--- src/rtl/mux8_arb_pkg.sv ---
// Shared types and the round-robin pick function for the 8-way arbiter.
package mux8_arb_pkg;

  localparam int NUM_REQ = 8;
  localparam int SRC_W   = 3;

  typedef enum logic {IDLE, BURST} arb_state_e;

  // Returns the first index with valid set, starting at ptr and wrapping mod 8.
  function automatic logic [SRC_W-1:0] rr_pick(input logic [NUM_REQ-1:0] valid,
                                               input logic [SRC_W-1:0]   ptr);
    logic [SRC_W-1:0] idx;
    logic [SRC_W-1:0] pick;
    logic             found;
    pick  = ptr;
    found = 1'b0;
    for (int k = 0; k < NUM_REQ; k++) begin
      idx = ptr + SRC_W'(k);
      if (!found && valid[idx]) begin
        pick  = idx;
        found = 1'b1;
      end
    end
    return pick;
  endfunction

endpackage

--- src/rtl/mux_8to1.sv ---
// Combinational 8-to-1 data mux, one WIDTH-bit lane per input.
module mux_8to1 #(
  parameter int WIDTH = 32
) (
  input  logic [2:0]       sel,
  input  logic [WIDTH-1:0] d0,
  input  logic [WIDTH-1:0] d1,
  input  logic [WIDTH-1:0] d2,
  input  logic [WIDTH-1:0] d3,
  input  logic [WIDTH-1:0] d4,
  input  logic [WIDTH-1:0] d5,
  input  logic [WIDTH-1:0] d6,
  input  logic [WIDTH-1:0] d7,
  output logic [WIDTH-1:0] y
);

  always_comb begin
    y = d0;
    case (sel)
      3'd0: y = d0;
      3'd1: y = d1;
      3'd2: y = d2;
      3'd3: y = d3;
      3'd4: y = d4;
      3'd5: y = d5;
      3'd6: y = d6;
      3'd7: y = d7;
      default: y = d0;
    endcase
  end

endmodule

--- src/rtl/mux8_rr_arbiter.sv ---
// Burst-locked round-robin arbiter: eight valid/ready producers share one
// registered output stage that carries the beat's source index.
module mux8_rr_arbiter
  import mux8_arb_pkg::*;
#(
  parameter int WIDTH = 32
) (
  input  logic                          clk,
  input  logic                          rst_n,
  input  logic [NUM_REQ-1:0]            req_valid,
  input  logic [NUM_REQ-1:0]            req_last,
  input  logic [NUM_REQ-1:0][WIDTH-1:0] req_data,
  output logic [NUM_REQ-1:0]            req_ready,
  output logic                          out_valid,
  output logic [WIDTH-1:0]              out_data,
  output logic                          out_last,
  output logic [SRC_W-1:0]              out_src,
  input  logic                          out_ready
);

  arb_state_e       state_reg, state_next;
  logic [SRC_W-1:0] gnt_reg, gnt_next;
  logic [SRC_W-1:0] ptr_reg, ptr_next;
  logic             out_valid_reg;
  logic [WIDTH-1:0] out_data_reg;
  logic             out_last_reg;
  logic [SRC_W-1:0] out_src_reg;

  logic [WIDTH-1:0] sel_data;
  logic             can_load;
  logic             xfer;

  mux_8to1 #(.WIDTH(WIDTH)) u_mux (
    .sel (gnt_reg),
    .d0  (req_data[0]),
    .d1  (req_data[1]),
    .d2  (req_data[2]),
    .d3  (req_data[3]),
    .d4  (req_data[4]),
    .d5  (req_data[5]),
    .d6  (req_data[6]),
    .d7  (req_data[7]),
    .y   (sel_data)
  );

  // The output stage can take a beat when empty or draining this cycle.
  assign can_load = !out_valid_reg || out_ready;
  assign xfer     = (state_reg == BURST) && req_valid[gnt_reg] && can_load;

  // req_ready depends only on registered state and out_ready, never on req_valid.
  generate
    for (genvar gi = 0; gi < NUM_REQ; gi++) begin : g_ready
      assign req_ready[gi] = (state_reg == BURST) && (gnt_reg == SRC_W'(gi)) && can_load;
    end
  endgenerate

  always_comb begin
    state_next = state_reg;
    gnt_next   = gnt_reg;
    ptr_next   = ptr_reg;
    case (state_reg)
      IDLE: begin
        if (|req_valid) begin
          gnt_next   = rr_pick(req_valid, ptr_reg);
          state_next = BURST;
        end
      end
      BURST: begin
        if (xfer && req_last[gnt_reg]) begin
          ptr_next   = gnt_reg + SRC_W'(1);
          state_next = IDLE;
        end
      end
      default: state_next = IDLE;
    endcase
  end

  always_ff @(posedge clk or negedge rst_n) begin
    if (!rst_n) begin
      state_reg <= IDLE;
      gnt_reg   <= '0;
      ptr_reg   <= '0;
    end else begin
      state_reg <= state_next;
      gnt_reg   <= gnt_next;
      ptr_reg   <= ptr_next;
    end
  end

  always_ff @(posedge clk or negedge rst_n) begin
    if (!rst_n) begin
      out_valid_reg <= 1'b0;
      out_data_reg  <= '0;
      out_last_reg  <= 1'b0;
      out_src_reg   <= '0;
    end else if (xfer) begin
      out_valid_reg <= 1'b1;
      out_data_reg  <= sel_data;
      out_last_reg  <= req_last[gnt_reg];
      out_src_reg   <= gnt_reg;
    end else if (out_ready) begin
      out_valid_reg <= 1'b0;
    end
  end

  assign out_valid = out_valid_reg;
  assign out_data  = out_data_reg;
  assign out_last  = out_last_reg;
  assign out_src   = out_src_reg;

endmodule

--- config.mk ---
export PLATFORM = ihp-sg13g2
export DESIGN_NAME = mux8_rr_arbiter
export DESIGN_NICKNAME = d
export VERILOG_FILES = /design/src/rtl/mux8_arb_pkg.sv /design/src/rtl/mux_8to1.sv /design/src/rtl/mux8_rr_arbiter.sv
export SDC_FILE = /design/constraint.sdc
export NUM_CORES = 1
export LEC_CHECK = 0
export ABC_AREA = 1
export BUFFER_PORTS_ARGS = -buffer_cell sg13g2_buf_2
export CAP_MARGIN = 20
export CORE_ASPECT_RATIO = 1.75
export CORE_UTILIZATION = 30
export CTS_BUF_LIST = sg13g2_buf_16
export CTS_CLUSTER_SIZE = 8
export DETAILED_ROUTE_END_ITERATION = 16
export PLACE_DENSITY = 0.7
export SKIP_CTS_REPAIR_TIMING = 1
export SYNTH_ARGS = -nofsm -noshare
export SYNTH_HDL_FRONTEND = slang
export SYNTH_SLANG_ARGS = --single-unit
--- constraint.sdc ---
create_clock -name clk -period 1.3 [get_ports clk]
set_clock_uncertainty 0.05 [all_clocks]
set_input_delay 0.26 -clock clk [delete_from_list [all_inputs] [get_ports clk]]
set_output_delay 0.26 -clock clk [all_outputs]
set_load 0.01 [all_outputs]
# After elaboration in Yosys (flattened, before gate mapping)
# Index checks and enable logic that the tools add are counted.
word_totals:
  out_inout_bits: 45
  word_cells: 126
  n_memories: 0
  register_bits: 44
  latch_bits: 0
  rom_bits: 0
  ramBits: 0
classes:
  n_addsub: 8
  multipliers: 0
  eq_ne: 7
  n_bitwise: 1
  shift: 0
  n_reduce_logical: 40
  n_mux: 54
  n_lt_le_gt_ge: 9
  div_mod_pow: 0
op_table:
  columns: ["op", "count"]
  rows:
  - ["case mux 32 bit (8 select lines)", 1]
  - ["less-than comparator 3 x 4 -> 1 bit (second input constant)", 9]
  - ["2-to-1 mux 1 bit", 35]
  - ["binary-select mux 1 bit (select 3 bit)", 10]
  - ["logical AND 1 bit", 26]
  - ["2-to-1 mux 3 bit", 7]
  - ["adder 3 bit (second input constant)", 4]
  - ["equality test 3 bit (second input constant)", 4]
  - ["zero test 1 bit", 8]
  - ["OR reduction 8 bit", 1]
  - ["adder 3 x 1 -> 3 bit (second input constant)", 2]
  - ["adder 3 x 2 -> 3 bit (second input constant)", 2]
  - ["equality test 3 x 2 -> 1 bit (second input constant)", 2]
  - ["AND reduction 2 bit", 2]
  - ["equality test 3 x 1 -> 1 bit (second input constant)", 1]
  - ["zero test 3 bit", 1]
  - ["case mux 1 bit (2 select lines)", 1]
  - ["nonzero test 2 bit", 1]
  - ["logical OR 1 bit", 1]
  - ["NOT 1 bit", 1]

# Longest topological paths before layout
# Gate-level depths: netlist of the first run.
logic_depth:
  word_depth: 38
  ltp_mapped: 17
  mapped_depth_nobuf: 17

# Hierarchy
# Synthesis of the first run repeated with hierarchy kept, for this count alone.
hier_totals:
  cells_unflattened: 824
  area_unflattened_um2: 9300.4
modules_own_cells:
  columns: ["module", "n_inst", "cells_each", "area_each_um2", "seq_area_each_um2"]
  rows:
  - ["mux_8to1", 1, 533, 4724.7, 0.0]
  - ["mux8_rr_arbiter", 1, 291, 4575.7, 2155.5]

# Least setup slack after synthesis of the first run
# No wires, ideal clock.
synth_path:
  path_kind: "register to register"
  startpoint: "register ptr_reg[0]"
  endpoint: "register gnt_reg[1]"
  arrival_ns: 1.277
  setup_time_ns: 0.117
  period_less_slack_ns: 1.444
  slack_ns: -0.144
  required_time_ns: 1.133
  path_stages_with_launch: 15
  cell_sequence: "dfrbpq_1 -> buf_8 -> xor2_1 -> nand2_2 -> nand2_1 -> nor2_1 -> nor2_2 -> nand2_2 -> nor2_2 -> nand3_1 -> nand2_2 -> nand2_2 -> nand3_1 -> nand3_1 -> nand2_2"
synth_between:
  elab_chain_len: 38
  word_cells_on_any_way: 65
synth_lines:
  columns: ["item", "line_no", "source"]
  rows:
  - ["from (decl)", "mux8_rr_arbiter.sv:23", "logic [SRC_W-1:0] ptr_reg, ptr_next;"]
  - ["from (signal assigned)", "mux8_rr_arbiter.sv:86", "ptr_reg <= ptr_next;"]
  - ["binary-select mux 1 bit (select 3 bit)", "mux8_arb_pkg.sv:19", "if (!found && valid[idx]) begin"]
  - ["2-to-1 mux 1 bit (implied by the code)", "mux8_arb_pkg.sv:19", null]
  - ["2-to-1 mux 1 bit", "mux8_arb_pkg.sv:19", null]
  - ["2-to-1 mux 1 bit", "mux8_rr_arbiter.sv:63", "if (|req_valid) begin"]
  - ["2-to-1 mux 1 bit", "mux8_rr_arbiter.sv:61", "case (state_reg)"]
  - ["zero test 1 bit", "mux8_arb_pkg.sv:19", null]
  - ["logical AND 1 bit", "mux8_arb_pkg.sv:19", null]
  - ["2-to-1 mux 1 bit", "mux8_arb_pkg.sv:19", null]
  - ["[... 22 more ...]", null, null]
  - ["zero test 1 bit", "mux8_arb_pkg.sv:19", null]
  - ["logical AND 1 bit", "mux8_arb_pkg.sv:19", null]
  - ["2-to-1 mux 1 bit", "mux8_arb_pkg.sv:19", null]
  - ["2-to-1 mux 1 bit", "mux8_rr_arbiter.sv:63", null]
  - ["2-to-1 mux 1 bit", "mux8_rr_arbiter.sv:61", null]
  - ["zero test 1 bit", "mux8_arb_pkg.sv:19", null]
  - ["logical AND 1 bit", "mux8_arb_pkg.sv:19", null]
  - ["2-to-1 mux 3 bit *", "mux8_arb_pkg.sv:19", null]
  - ["to (signal assigned)", "mux8_rr_arbiter.sv:85", "gnt_reg <= gnt_next;"]
  - ["to (decl)", "mux8_rr_arbiter.sv:22", "logic [SRC_W-1:0] gnt_reg, gnt_next;"]
# Mark *: on every way between the ends. The rest lies on a longest branch, timed or not. The select of a mux whose other input is x is not followed.
# A chain may end at the register's enable or synchronous reset.

# Final worst setup path of the first run
layout_path:
  startpoint: "register ptr_reg[0]"
  endpoint: "register gnt_reg[2]"
# The elaborated chain is that of the path after synthesis.

==> results.txt, run 1 <==
----------------------------------------------------
[Detailed routing]
  Routed wire per std cell ... 30.7 µm
  Initial DRT Pass Iterations ... 4
  Remaining antenna violation count after routing ... 0
  Vias ... 5681
  Post-detailed-routing wire length ... 29.8 mm
  Count of routing violations after the opening detailed-route iteration ... 451
  Via density per instance ... 5.86
  Drt drc ... 0

[Min path]
  End point of the worst hold path ... out_valid
  Hold path cells ... 2
  HP Start ... out_ready
  Path category of the worst min-delay check ... primary input to register

[Power and ir drop]
  Part of the total power dissipated in combinational logic ... 62.6%
  Switching power as a share of total power ... 36.1%
  Sequential power share ... 25.4%
  Pwr dens ... 1040 nW/µm²
  Post-route total power ... 12.3 mW
  Internal Pwr Total ... 7.85 mW
  Maximum vdd drop ... 11.1 mV
  Sw power ... 4.43 mW
  Leakage ... 733 nW
  Portion of total power attributed to the clock network ... 12.0%

[Logic synthesis]
  Cell variety after synth ... 29
  Avg Cell Area, Syn ... 13.4 µm²
  Area share of the largest cell type after synthesis ... 32.0%
  Post-Synthesis Cell Area ... 6740 µm²
  Flip-flop and latch count after synthesis ... 44
  Library cell with the largest summed area after synthesis ... sg13g2_dfrbpq_1
  Dominant cells by area after synthesis ... sg13g2_dfrbpq_1 (32%), sg13g2_a22oi_1 (19%), sg13g2_mux2_1 (8.6%)
  Net Count, Synth ... 777
  Sequential cell area fraction in the yosys report ... 32.0%
  Instance count of the mapped netlist ... 502
  YS warnings ... 1

[Worst setup path]
  Ordered cell list for the critical path ... inv_4 > buf_4 > nand2_1 > nand2_1 > nand2_1 > nand2_2 > nand2_2 > nand3_1 > nor2_2 > nand3_1 > buf_2 > o21ai_1 > nor2_1 > o21ai_1
  CP most frequent cell ... sg13g2_nand2_1
  R2r worst-path depth ... 14
  Cell with the largest stage delay on the worst path ... sg13g2_dfrbpq_2
  Element type at the critical path end ... register
  R2R Path Start ... ptr_reg[0]
  Delay of the slowest cell on the worst path ... 0.26 ns
  Largest fanout on the critical path ... 8
  Startpoint-to-endpoint class of the critical path ... register to register
  Register-to-Register Setup Slack ... -0.21 ns
  Startpoint type of the worst setup path ... register
  Endpoint required time on the critical path ... 1.29 ns
  Terminus of the critical flop-to-flop path ... gnt_reg[2]
  Buffers & Inverters on Critical Path ... 3
  Data arrival, critical path ... 1.50 ns
  Cell family with the largest share of critical-path delay ... simple AND/OR/NAND/NOR gates

[Layout]
  Final instance area ... 11800 µm²
  Antenna diode instance count ... 0
  Largest register FFs ... 32
  Commonest cells after routing, fill and taps aside ... sg13g2_buf_2 (347), sg13g2_a22oi_1 (118), sg13g2_buf_1 (97)
  Utilization of the core after routing ... 53.2%
  Synth-to-Final Area Change ... 75.0%
  Share of final-layout standard cells stronger than drive strength 1 ... 47.8%
  Most frequent standard cell in the layout excluding fill and tap cells ... sg13g2_buf_2
  Number of nets in the finished design ... 1240
  Filler cell count in the final layout ... 1378

[Timing]
  Crit share post-route ... 116%
  Worst hold-check slack ... 0.197 ns
  RSZ-0062 raised after global routing ... yes
  Number of max-slew violations in the final report ... 0
  Relative slew slack ... 90.0%
  Slew at the pin closest to its max-slew limit ... 0.252 ns
  # setup viols final ... 4
  Final worst-path setup slack ... -0.212 ns
  Final Hold Viols ... 0
  Maximum frequency from static timing analysis ... 0.662 GHz
  Post-layout min period ... 1.51 ns
  Number of max-fanout violations in the final report ... 0

[GRT]
  Initial antenna violation count ... 0
  Wire length of the first global-routing pass ... 40.9 mm
  Via count of the first global-routing pass ... 5464
  Global router's overall resource usage ... 10.8%
  GRT Residual Overflow ... 0
  Largest net degree at the start of global routing ... 9

[Clock tree]
  CTS buffer count ... 9
  TritonCTS clock tree ... built
  Clock root buffer ... sg13g2_buf_16
  Clock input transition at the sequential cells of the worst setup and hold paths ... 0.02 ns
  H-tree levels ... 3
  Source-to-sink clock delay at the later pin of the worst-skew pair ... 0.16 ns
  Maximum clock insertion buffer count ... 2
  Number of clock sinks ... 44

[Floorplanning]
  Core region area ... 22200 µm²
  Die outline area ... 34600 µm²
  Initial Util ... 30.4%
  Height of the die ... 233 µm
  # rows ... 52
  Horizontal extent of the die ... 148 µm
  I/O pin total ... 320
  Tap cells ... 0

[Flow run]
  Max-cap violation count ... 0

[Placement]
  Post-detail-place hpwl ... 25.9 mm
  Pre-CTS setup slack ... -0.201 ns
  Port Buf Inserts ... 319
  Cell area after placement ... 11000 µm²
  Global placement routability congestion ... 0.615

[Outcome]
  Outcome ... complete, but fails checks
  Violations in the final reports ... setup timing

----------------------------------------------------
-- power by group through the flow --
stage,Combinational (mW),Sequential (mW),Clock (mW)
floorplan,3.74,3.15,0
global placement,7.05,3.08,0
detailed placement,7.06,3.10,0
CTS,7.08,3.09,1.49
global route,8.31,3.16,1.54
finish,7.69,3.12,1.47
-- cells in the mapped netlist, drive strengths merged --
cell type,count
a22oi,118
nand2,91
dfrbpq,44
buf,36
inv,33
mux2,32
nand4,32
nor2,27
nand3,19
o21ai,18
a21oi,15
nor2b,12
a221oi,7
a21o,5
xnor2,5
nor3,2
nor4,2
xor2,2
and2,1
nand3b,1
-- metrics by stage --
step                      instances  TNS [ns]
after global placement          945     -3.11
after CTS                       960     -3.68
after floorplan                 502    -0.199
after detailed placement        945     -3.21
after global routing            969     -2.26
final                           969    -0.619
-- how the worst max path moves through the flow --
stage / end / from / cells past startpoint
floorplan: gnt_reg[1] / ptr_reg[0] / 15
finish: gnt_reg[2] / ptr_reg[0] / 14
detailed placement: gnt_reg[2] / req_valid[5] / 13
global route: gnt_reg[2] / ptr_reg[0] / 14
CTS: req_ready[1] / gnt_reg[0] / 8
global placement: gnt_reg[1] / req_valid[5] / 15
-- kinds of logic (layout without fill, tap and decap cells) --
logic type	Yosys count	count (layout)	share of synthesized area [%]
and+or+nand+nor	187	187	23.8
AOI/OAI and AO/OA	163	163	26.0
buffers and inverters	69	536	8.03
DFF	44	44	32.0
muxes	32	32	8.62
xor gates and xnor gates	7	7	1.51
-- worst register-to-register path, stage delays in order, from the launching register on --
cell and delay [ns]:
sg13g2_dfrbpq_2 0.26, sg13g2_inv_4 0.07, sg13g2_buf_4 0.08, sg13g2_nand2_1 0.03, sg13g2_nand2_1 0.06, sg13g2_nand2_1 0.08, sg13g2_nand2_2 0.06, sg13g2_nand2_2 0.04
sg13g2_nand3_1 0.11, sg13g2_nor2_2 0.10, sg13g2_nand3_1 0.16, sg13g2_buf_2 0.12, sg13g2_o21ai_1 0.04, sg13g2_nor2_1 0.05, sg13g2_o21ai_1 0.08
-- layer usage --
metal   global-route usage [%]  routed length, µm  vias to the layer above
Metal4                   0.378               1430                        4
Metal1                       -                  -                     2854
Metal3                    18.2              14500                      245
Metal2                    25.3              13800                     2578
Metal5                       0                 41                        -
-- final cells by class --
cell class | instances | area [µm²] | area share (%)
inverter | 33 | 225 | 1.91
sequential | 44 | 2160 | 18.4
multi-input combinational | 389 | 4150 | 35.2
clock inverter | 6 | 32.7 | 0.277
clock buffer | 9 | 408 | 3.46
timing repair buffer | 488 | 4810 | 40.8
Note: power is estimated with default switching activity, not from simulation.
==> run 2: changes to the inputs <==
--- a/config.mk
+++ b/config.mk
@@ -9,3 +9,3 @@
 export BUFFER_PORTS_ARGS = -buffer_cell sg13g2_buf_2
-export CAP_MARGIN = 20
+export CAP_MARGIN = 10
 export CORE_ASPECT_RATIO = 1.75
@@ -15,2 +15,3 @@
 export DETAILED_ROUTE_END_ITERATION = 16
+export MAX_ROUTING_LAYER = Metal4
 export PLACE_DENSITY = 0.7
==> constraint.sdc (replaced) <==
create_clock -name clk -period 1.3 [get_ports clk]
set_clock_uncertainty 0.05 [all_clocks]
set_input_delay 0 -clock clk [delete_from_list [all_inputs] [get_ports clk]]
set_output_delay 0 -clock clk [all_outputs]
set_load 0.01 [all_outputs]
==> run 2 against run 1 <==
The flow still finishes with violations (setup timing). Hold slack worse by 0.15 ns. Setup slack worse by 0.0022 ns. Fmax down 0.14%. Clock power is essentially flat. Die area stayed put. Cell count down 0.31%. Flip-flop and latch count stayed put. Sequential power barely moved. Combinational power is essentially flat. Core utilization fell by 0.24 points.
==> results.txt, run 2 (synthesis gave the netlist of run 1 again) <==
----------------------------------------------------
[Worst setup path]
  Startpoint-to-endpoint class of the critical path ... register to register (unchanged)
  Element type at the critical path end ... register (unchanged)
  R2r worst-path depth ... 14 (unchanged)
  Register-to-Register Setup Slack ... -0.21 ns (about the same)
  Largest fanout on the critical path ... 4 (was 8)
  Data arrival, critical path ... 1.51 ns (was 1.50 ns)
  Startpoint type of the worst setup path ... register (unchanged)
  Endpoint required time on the critical path ... 1.29 ns (about the same)
  Terminus of the critical flop-to-flop path ... gnt_reg[1] (was gnt_reg[2])
  R2R Path Start ... ptr_reg[1] (was ptr_reg[0])

[Outcome]
  Violations in the final reports ... setup timing (unchanged)
  Outcome ... complete, but fails checks (unchanged)

[Layout]
  Largest register FFs ... 32 (unchanged)
  Utilization of the core after routing ... 52.9% (was 53.2%)
  Number of nets in the finished design ... 1236 (was 1240)
  Commonest cells after routing, fill and taps aside ... sg13g2_buf_2 (343), sg13g2_a22oi_1 (118), sg13g2_buf_1 (96) (was sg13g2_buf_2 (347), sg13g2_a22oi_1 (118), sg13g2_buf_1 (97))
  Antenna diode instance count ... 0 (unchanged)
  Most frequent standard cell in the layout excluding fill and tap cells ... sg13g2_buf_2 (unchanged)
  Filler cell count in the final layout ... 1383 (was 1378)
  Final instance area ... 11700 µm² (was 11800 µm²)
  Share of final-layout standard cells stronger than drive strength 1 ... 46.6% (was 47.8%)
  Synth-to-Final Area Change ... 74.2% (was 75.0%)

[Detailed routing]
  Length of routed wiring on Metal2 ... 14.1 mm (was 13.8 mm)
  Wire length on Metal3 ... 14.5 mm (about the same)
  Drt drc ... 0 (unchanged)
  Metal4 WL post-DR ... 1.36 mm (was 1.43 mm)
  Count of routing violations after the opening detailed-route iteration ... 371 (was 451)
  Initial DRT Pass Iterations ... 4 (unchanged)
  Vias ... 5746 (was 5681)
  Top sig layer ... Metal4 (was Metal5)
  Routed wire per std cell ... 31.0 µm (was 30.7 µm)
  Post-detailed-routing wire length ... 30.0 mm (was 29.8 mm)
  Remaining antenna violation count after routing ... 0 (unchanged)
  Via density per instance ... 5.95 (was 5.86)

[Power and ir drop]
  Post-route total power ... 12.3 mW (about the same)
  Pwr dens ... 1050 nW/µm² (was 1040 nW/µm²)
  Portion of total power attributed to the clock network ... 12.0% (about the same)
  Sw power ... 4.46 mW (was 4.43 mW)
  Switching power as a share of total power ... 36.3% (was 36.1%)
  Internal Pwr Total ... 7.83 mW (was 7.85 mW)
  Part of the total power dissipated in combinational logic ... 62.7% (was 62.6%)
  Maximum vdd drop ... 18.6 mV (was 11.1 mV)
  Leakage ... 729 nW (was 733 nW)
  Sequential power share ... 25.2% (was 25.4%)

[Floorplanning]
  # rows ... 52 (unchanged)
  Core region area ... 22200 µm² (unchanged)
  Tap cells ... 0 (unchanged)
  I/O pin total ... 320 (unchanged)
  Horizontal extent of the die ... 148 µm (unchanged)
  Height of the die ... 233 µm (unchanged)
  Initial Util ... 30.4% (unchanged)
  Die outline area ... 34600 µm² (unchanged)

[Clock tree]
  Clock input transition at the sequential cells of the worst setup and hold paths ... 0.02 ns (about the same)
  Maximum clock insertion buffer count ... 2 (unchanged)
  Clock root buffer ... sg13g2_buf_16 (unchanged)
  H-tree levels ... 3 (unchanged)
  TritonCTS clock tree ... built (unchanged)
  Source-to-sink clock delay at the later pin of the worst-skew pair ... 0.16 ns (about the same)
  Number of clock sinks ... 44 (unchanged)
  CTS buffer count ... 9 (unchanged)

[Timing]
  # setup viols final ... 21 (was 4)
  Slew at the pin closest to its max-slew limit ... 0.257 ns (was 0.252 ns)
  Post-layout min period ... 1.51 ns (about the same)
  Relative slew slack ... 89.8% (was 90.0%)
  Final Hold Viols ... 0 (unchanged)
  Worst hold-check slack ... 0.0438 ns (was 0.197 ns)
  Final worst-path setup slack ... -0.214 ns (was -0.212 ns)
  Number of max-fanout violations in the final report ... 0 (unchanged)
  RSZ-0062 raised after global routing ... yes (unchanged)
  Maximum frequency from static timing analysis ... 0.661 GHz (was 0.662 GHz)
  Crit share post-route ... 116% (about the same)
  Number of max-slew violations in the final report ... 0 (unchanged)

[Placement]
  Cell area after placement ... 10800 µm² (was 11000 µm²)
  Port Buf Inserts ... 319 (unchanged)
  Pre-CTS setup slack ... -0.209 ns (was -0.201 ns)
  Post-detail-place hpwl ... 26.1 mm (was 25.9 mm)
  Global placement routability congestion ... 0.768 (was 0.615)

[Flow run]
  Max-cap violation count ... 0 (unchanged)

[GRT]
  Largest net degree at the start of global routing ... 9 (unchanged)
  GRT Residual Overflow ... 0 (unchanged)
  Wire length of the first global-routing pass ... 40.9 mm (about the same)
  Global router's overall resource usage ... 14.9% (was 10.8%)
  Via count of the first global-routing pass ... 5410 (was 5464)
  Initial antenna violation count ... 0 (unchanged)

[Min path]
  Path category of the worst min-delay check ... primary input to async pin (was primary input to register)

----------------------------------------------------
## run 2: through the flow
step / setup TNS (ns) / instances
CTS: -3.51 / 948
floorplan: -0.199 / 502
global route: -3.35 / 966
detailed placement: -3.01 / 932
finish: -0.867 / 966
global placement: -3.11 / 932
## run 2: cell type report
class | count | area (µm²) | share of cell area, %
multi-input cells | 389 | 4130 | 35.1
flip-flops and latches | 44 | 2160 | 18.4
repair buffers | 484 | 4790 | 40.8
inverters | 33 | 212 | 1.81
clock buffers | 9 | 408 | 3.48
clock inverters | 7 | 38.1 | 0.325
## run 2: how the worst max path moves through the flow
stage                     startpoint         end  slack [ns]  depth (start not counted)
after floorplan           ptr_reg[0]  gnt_reg[1]       -0.10                         15
after global placement    ptr_reg[0]  gnt_reg[1]       -0.18                         16
after detailed placement  ptr_reg[0]  gnt_reg[1]       -0.21                         16
after CTS                 ptr_reg[0]  gnt_reg[2]       -0.22                         14
after global routing      ptr_reg[1]  gnt_reg[1]       -0.35                         14
final                     ptr_reg[1]  gnt_reg[1]       -0.21                         14
## run 2: metal layers
layer | global-route usage, % | vias to the layer above
Metal5 | - | -
Metal4 | 0.222 | 0
Metal3 | 17.9 | 226
Metal2 | 25.8 | 2676
Metal1 | - | 2844
## run 2: worst max-delay path, cell delays in order (launching register included)
cell and delay [ns]:
sg13g2_dfrbpq_2 0.19, sg13g2_buf_8 0.08, sg13g2_nor2_1 0.10, sg13g2_xnor2_1 0.19, sg13g2_nor2_2 0.08, sg13g2_nor2_2 0.10
sg13g2_nand2_2 0.08, sg13g2_nor2_2 0.08, sg13g2_nand3_1 0.16, sg13g2_nand2_2 0.06, sg13g2_nand2_2 0.05, sg13g2_nand2_2 0.04
sg13g2_nand2_1 0.04, sg13g2_nand3_1 0.05, sg13g2_nand2_2 0.05
## run 2: power groups by stage
stage	Combinational [mW]	Clock, mW	Sequential (mW)
floorplan	3.74	0	3.15
global placement	6.88	0	3.09
detailed placement	6.92	0	3.10
CTS	6.94	1.48	3.10
global route	8.34	1.55	3.15
finish	7.71	1.48	3.10
==> run 3: changes to the inputs <==
Settings changed: RECOVER_POWER set to 25.
==> run 3 against run 2 <==
The run still ends with setup timing unresolved. Hold slack better by 0.025 ns. Die area stayed put. Sequential power hardly changed. Design area is 0.17% lower. Via count is 0.17% higher. Total power is 0.12% lower. Non-clock buffer count stayed put. Flip-flop and latch count stayed put. Global-route usage stayed put. Register-to-register slack hardly changed. Core utilization is 0.090 points lower. Critical endpoint is now gnt_reg[0].
==> results.txt, run 3 (synthesis gave the netlist of run 1 again) <==
----------------------------------------------------
[Worst setup path]
  Register-to-Register Setup Slack ... -0.22 ns (was -0.21 ns)
  Startpoint-to-endpoint class of the critical path ... register to register (unchanged)
  Endpoint required time on the critical path ... 1.29 ns (about the same)
  Startpoint type of the worst setup path ... register (unchanged)
  Element type at the critical path end ... register (unchanged)
  Data arrival, critical path ... 1.51 ns (about the same)
  R2r worst-path depth ... 12 (was 14)
  Largest fanout on the critical path ... 4 (unchanged)

[Power and ir drop]
  Sequential power share ... 25.3% (was 25.2%)
  Portion of total power attributed to the clock network ... 12.1% (was 12.0%)
  Leakage ... 729 nW (about the same)
  Part of the total power dissipated in combinational logic ... 62.7% (about the same)
  Internal Pwr Total ... 7.82 mW (was 7.83 mW)
  Pwr dens ... 1050 nW/µm² (about the same)
  Sw power ... 4.45 mW (was 4.46 mW)
  Switching power as a share of total power ... 36.3% (about the same)
  Maximum vdd drop ... 18.6 mV (about the same)

[Layout]
  Final instance area ... 11700 µm² (about the same)
  Most frequent standard cell in the layout excluding fill and tap cells ... sg13g2_buf_2 (unchanged)
  Commonest cells after routing, fill and taps aside ... sg13g2_buf_2 (341), sg13g2_a22oi_1 (118), sg13g2_buf_1 (99) (was sg13g2_buf_2 (343), sg13g2_a22oi_1 (118), sg13g2_buf_1 (96))
  Share of final-layout standard cells stronger than drive strength 1 ... 46.3% (was 46.6%)
  Number of nets in the finished design ... 1236 (unchanged)
  Synth-to-Final Area Change ... 73.9% (was 74.2%)
  Largest register FFs ... 32 (unchanged)
  Antenna diode instance count ... 0 (unchanged)

[GRT]
  Via count of the first global-routing pass ... 5410 (unchanged)
  Largest net degree at the start of global routing ... 9 (unchanged)
  Wire length of the first global-routing pass ... 40.9 mm (unchanged)
  GRT Residual Overflow ... 0 (unchanged)
  Initial antenna violation count ... 0 (unchanged)
  Global router's overall resource usage ... 14.9% (unchanged)

[Clock tree]
  Clock root buffer ... sg13g2_buf_16 (unchanged)
  TritonCTS clock tree ... built (unchanged)
  H-tree levels ... 3 (unchanged)
  Number of clock sinks ... 44 (unchanged)
  Source-to-sink clock delay at the later pin of the worst-skew pair ... 0.16 ns (about the same)
  Maximum clock insertion buffer count ... 2 (unchanged)
  CTS buffer count ... 9 (unchanged)
  Clock input transition at the sequential cells of the worst setup and hold paths ... 0.02 ns (about the same)

[Floorplanning]
  Horizontal extent of the die ... 148 µm (unchanged)
  Height of the die ... 233 µm (unchanged)
  Tap cells ... 0 (unchanged)
  I/O pin total ... 320 (unchanged)
  Die outline area ... 34600 µm² (unchanged)
  Core region area ... 22200 µm² (unchanged)
  # rows ... 52 (unchanged)
  Initial Util ... 30.4% (unchanged)

[Placement]
  Post-detail-place hpwl ... 26.1 mm (unchanged)
  Port Buf Inserts ... 319 (unchanged)
  Global placement routability congestion ... 0.768 (unchanged)
  Pre-CTS setup slack ... -0.209 ns (unchanged)
  Cell area after placement ... 10800 µm² (unchanged)

[Timing]
  Slew at the pin closest to its max-slew limit ... 0.257 ns (about the same)
  Number of max-fanout violations in the final report ... 0 (unchanged)
  Setup TNS ... -0.969 ns (was -0.867 ns)
  # setup viols final ... 29 (was 21)
  Final Hold Viols ... 0 (unchanged)
  Final worst-path setup slack ... -0.224 ns (was -0.214 ns)
  Number of max-slew violations in the final report ... 0 (unchanged)
  Maximum frequency from static timing analysis ... 0.656 GHz (was 0.661 GHz)
  RSZ-0062 raised after global routing ... yes (unchanged)
  Relative slew slack ... 89.8% (about the same)
  Post-layout min period ... 1.52 ns (was 1.51 ns)
  Crit share post-route ... 117% (was 116%)

[Min path]
  Path category of the worst min-delay check ... primary input to register (was primary input to async pin)
  Hold path cells ... 4

[Detailed routing]
  Initial DRT Pass Iterations ... 4 (unchanged)
  Routed wire per std cell ... 31.0 µm (about the same)
  Count of routing violations after the opening detailed-route iteration ... 397 (was 371)
  Post-detailed-routing wire length ... 29.9 mm (was 30.0 mm)
  Via density per instance ... 5.96 (was 5.95)
  Remaining antenna violation count after routing ... 0 (unchanged)
  Metal4 WL post-DR ... 1.41 mm (was 1.36 mm)
  Wire length on Metal3 ... 14.5 mm (about the same)
  Length of routed wiring on Metal2 ... 14.0 mm (was 14.1 mm)
  Vias ... 5756 (was 5746)
  Drt drc ... 0 (unchanged)

[Outcome]
  Violations in the final reports ... setup timing (unchanged)
  Outcome ... complete, but fails checks (unchanged)

[Flow run]
  Max-cap violation count ... 0 (unchanged)

----------------------------------------------------
[run 3: path summary, 6_finish.rpt]
check                              start            to
min reg2reg                   out_src[2]    out_src[2]
min                        req_data[250]  out_data[26]
max in group asynchronous          rst_n  out_data[17]
max reg2reg                   ptr_reg[1]    gnt_reg[0]
max                           ptr_reg[1]    gnt_reg[0]
min in group asynchronous          rst_n  out_data[25]
[run 3: final cells by class]
type / count / area [µm²]
fill: 1387 / 10500
timing repair buffer: 484 / 4770
multi-input combinational: 389 / 4130
sequential: 44 / 2160
clock buffer: 9 / 408
inverter: 33 / 212
clock inverter: 7 / 38.1
[run 3: stage by stage]
stage               cells  util (%)  hold slack (ns)  power (mW)
floorplan             502         -           0.0315        6.90
global placement      932      48.7            0.104        9.97
detailed placement    932      48.7            0.104        10.0
CTS                   948      50.7          -0.0749        11.5
global route          966      52.9           0.0708        13.0
finish                966      52.9           0.0689        12.3
[run 3: power groups by stage]
stage	registers [mW]	clock network [mW]	logic (mW)
floorplan	3.15	0	3.74
global placement	3.09	0	6.88
detailed placement	3.10	0	6.92
CTS	3.10	1.48	6.94
global route	3.15	1.55	8.33
finish	3.10	1.48	7.69
[run 3: critical path, stage by stage, from the launching register on]
cell             delay [ns]
sg13g2_dfrbpq_2        0.19
sg13g2_buf_8           0.08
sg13g2_nor2_1          0.10
sg13g2_xnor2_1         0.19
sg13g2_buf_1           0.12
sg13g2_nand3_1         0.10
sg13g2_nand2_1         0.07
sg13g2_nor2_1          0.04
sg13g2_nand3b_1        0.06
sg13g2_buf_1           0.09
sg13g2_nand3_1         0.11
sg13g2_xnor2_1         0.13
sg13g2_a21oi_1         0.07
[run 3: metal layers]
layer	track usage, %	vias to the layer above	part of all wire, %
Metal1	-	2844	-
Metal2	25.8	2680	47
Metal3	17.9	232	48
Metal4	0.222	0	4.7
Metal5	-	-	0
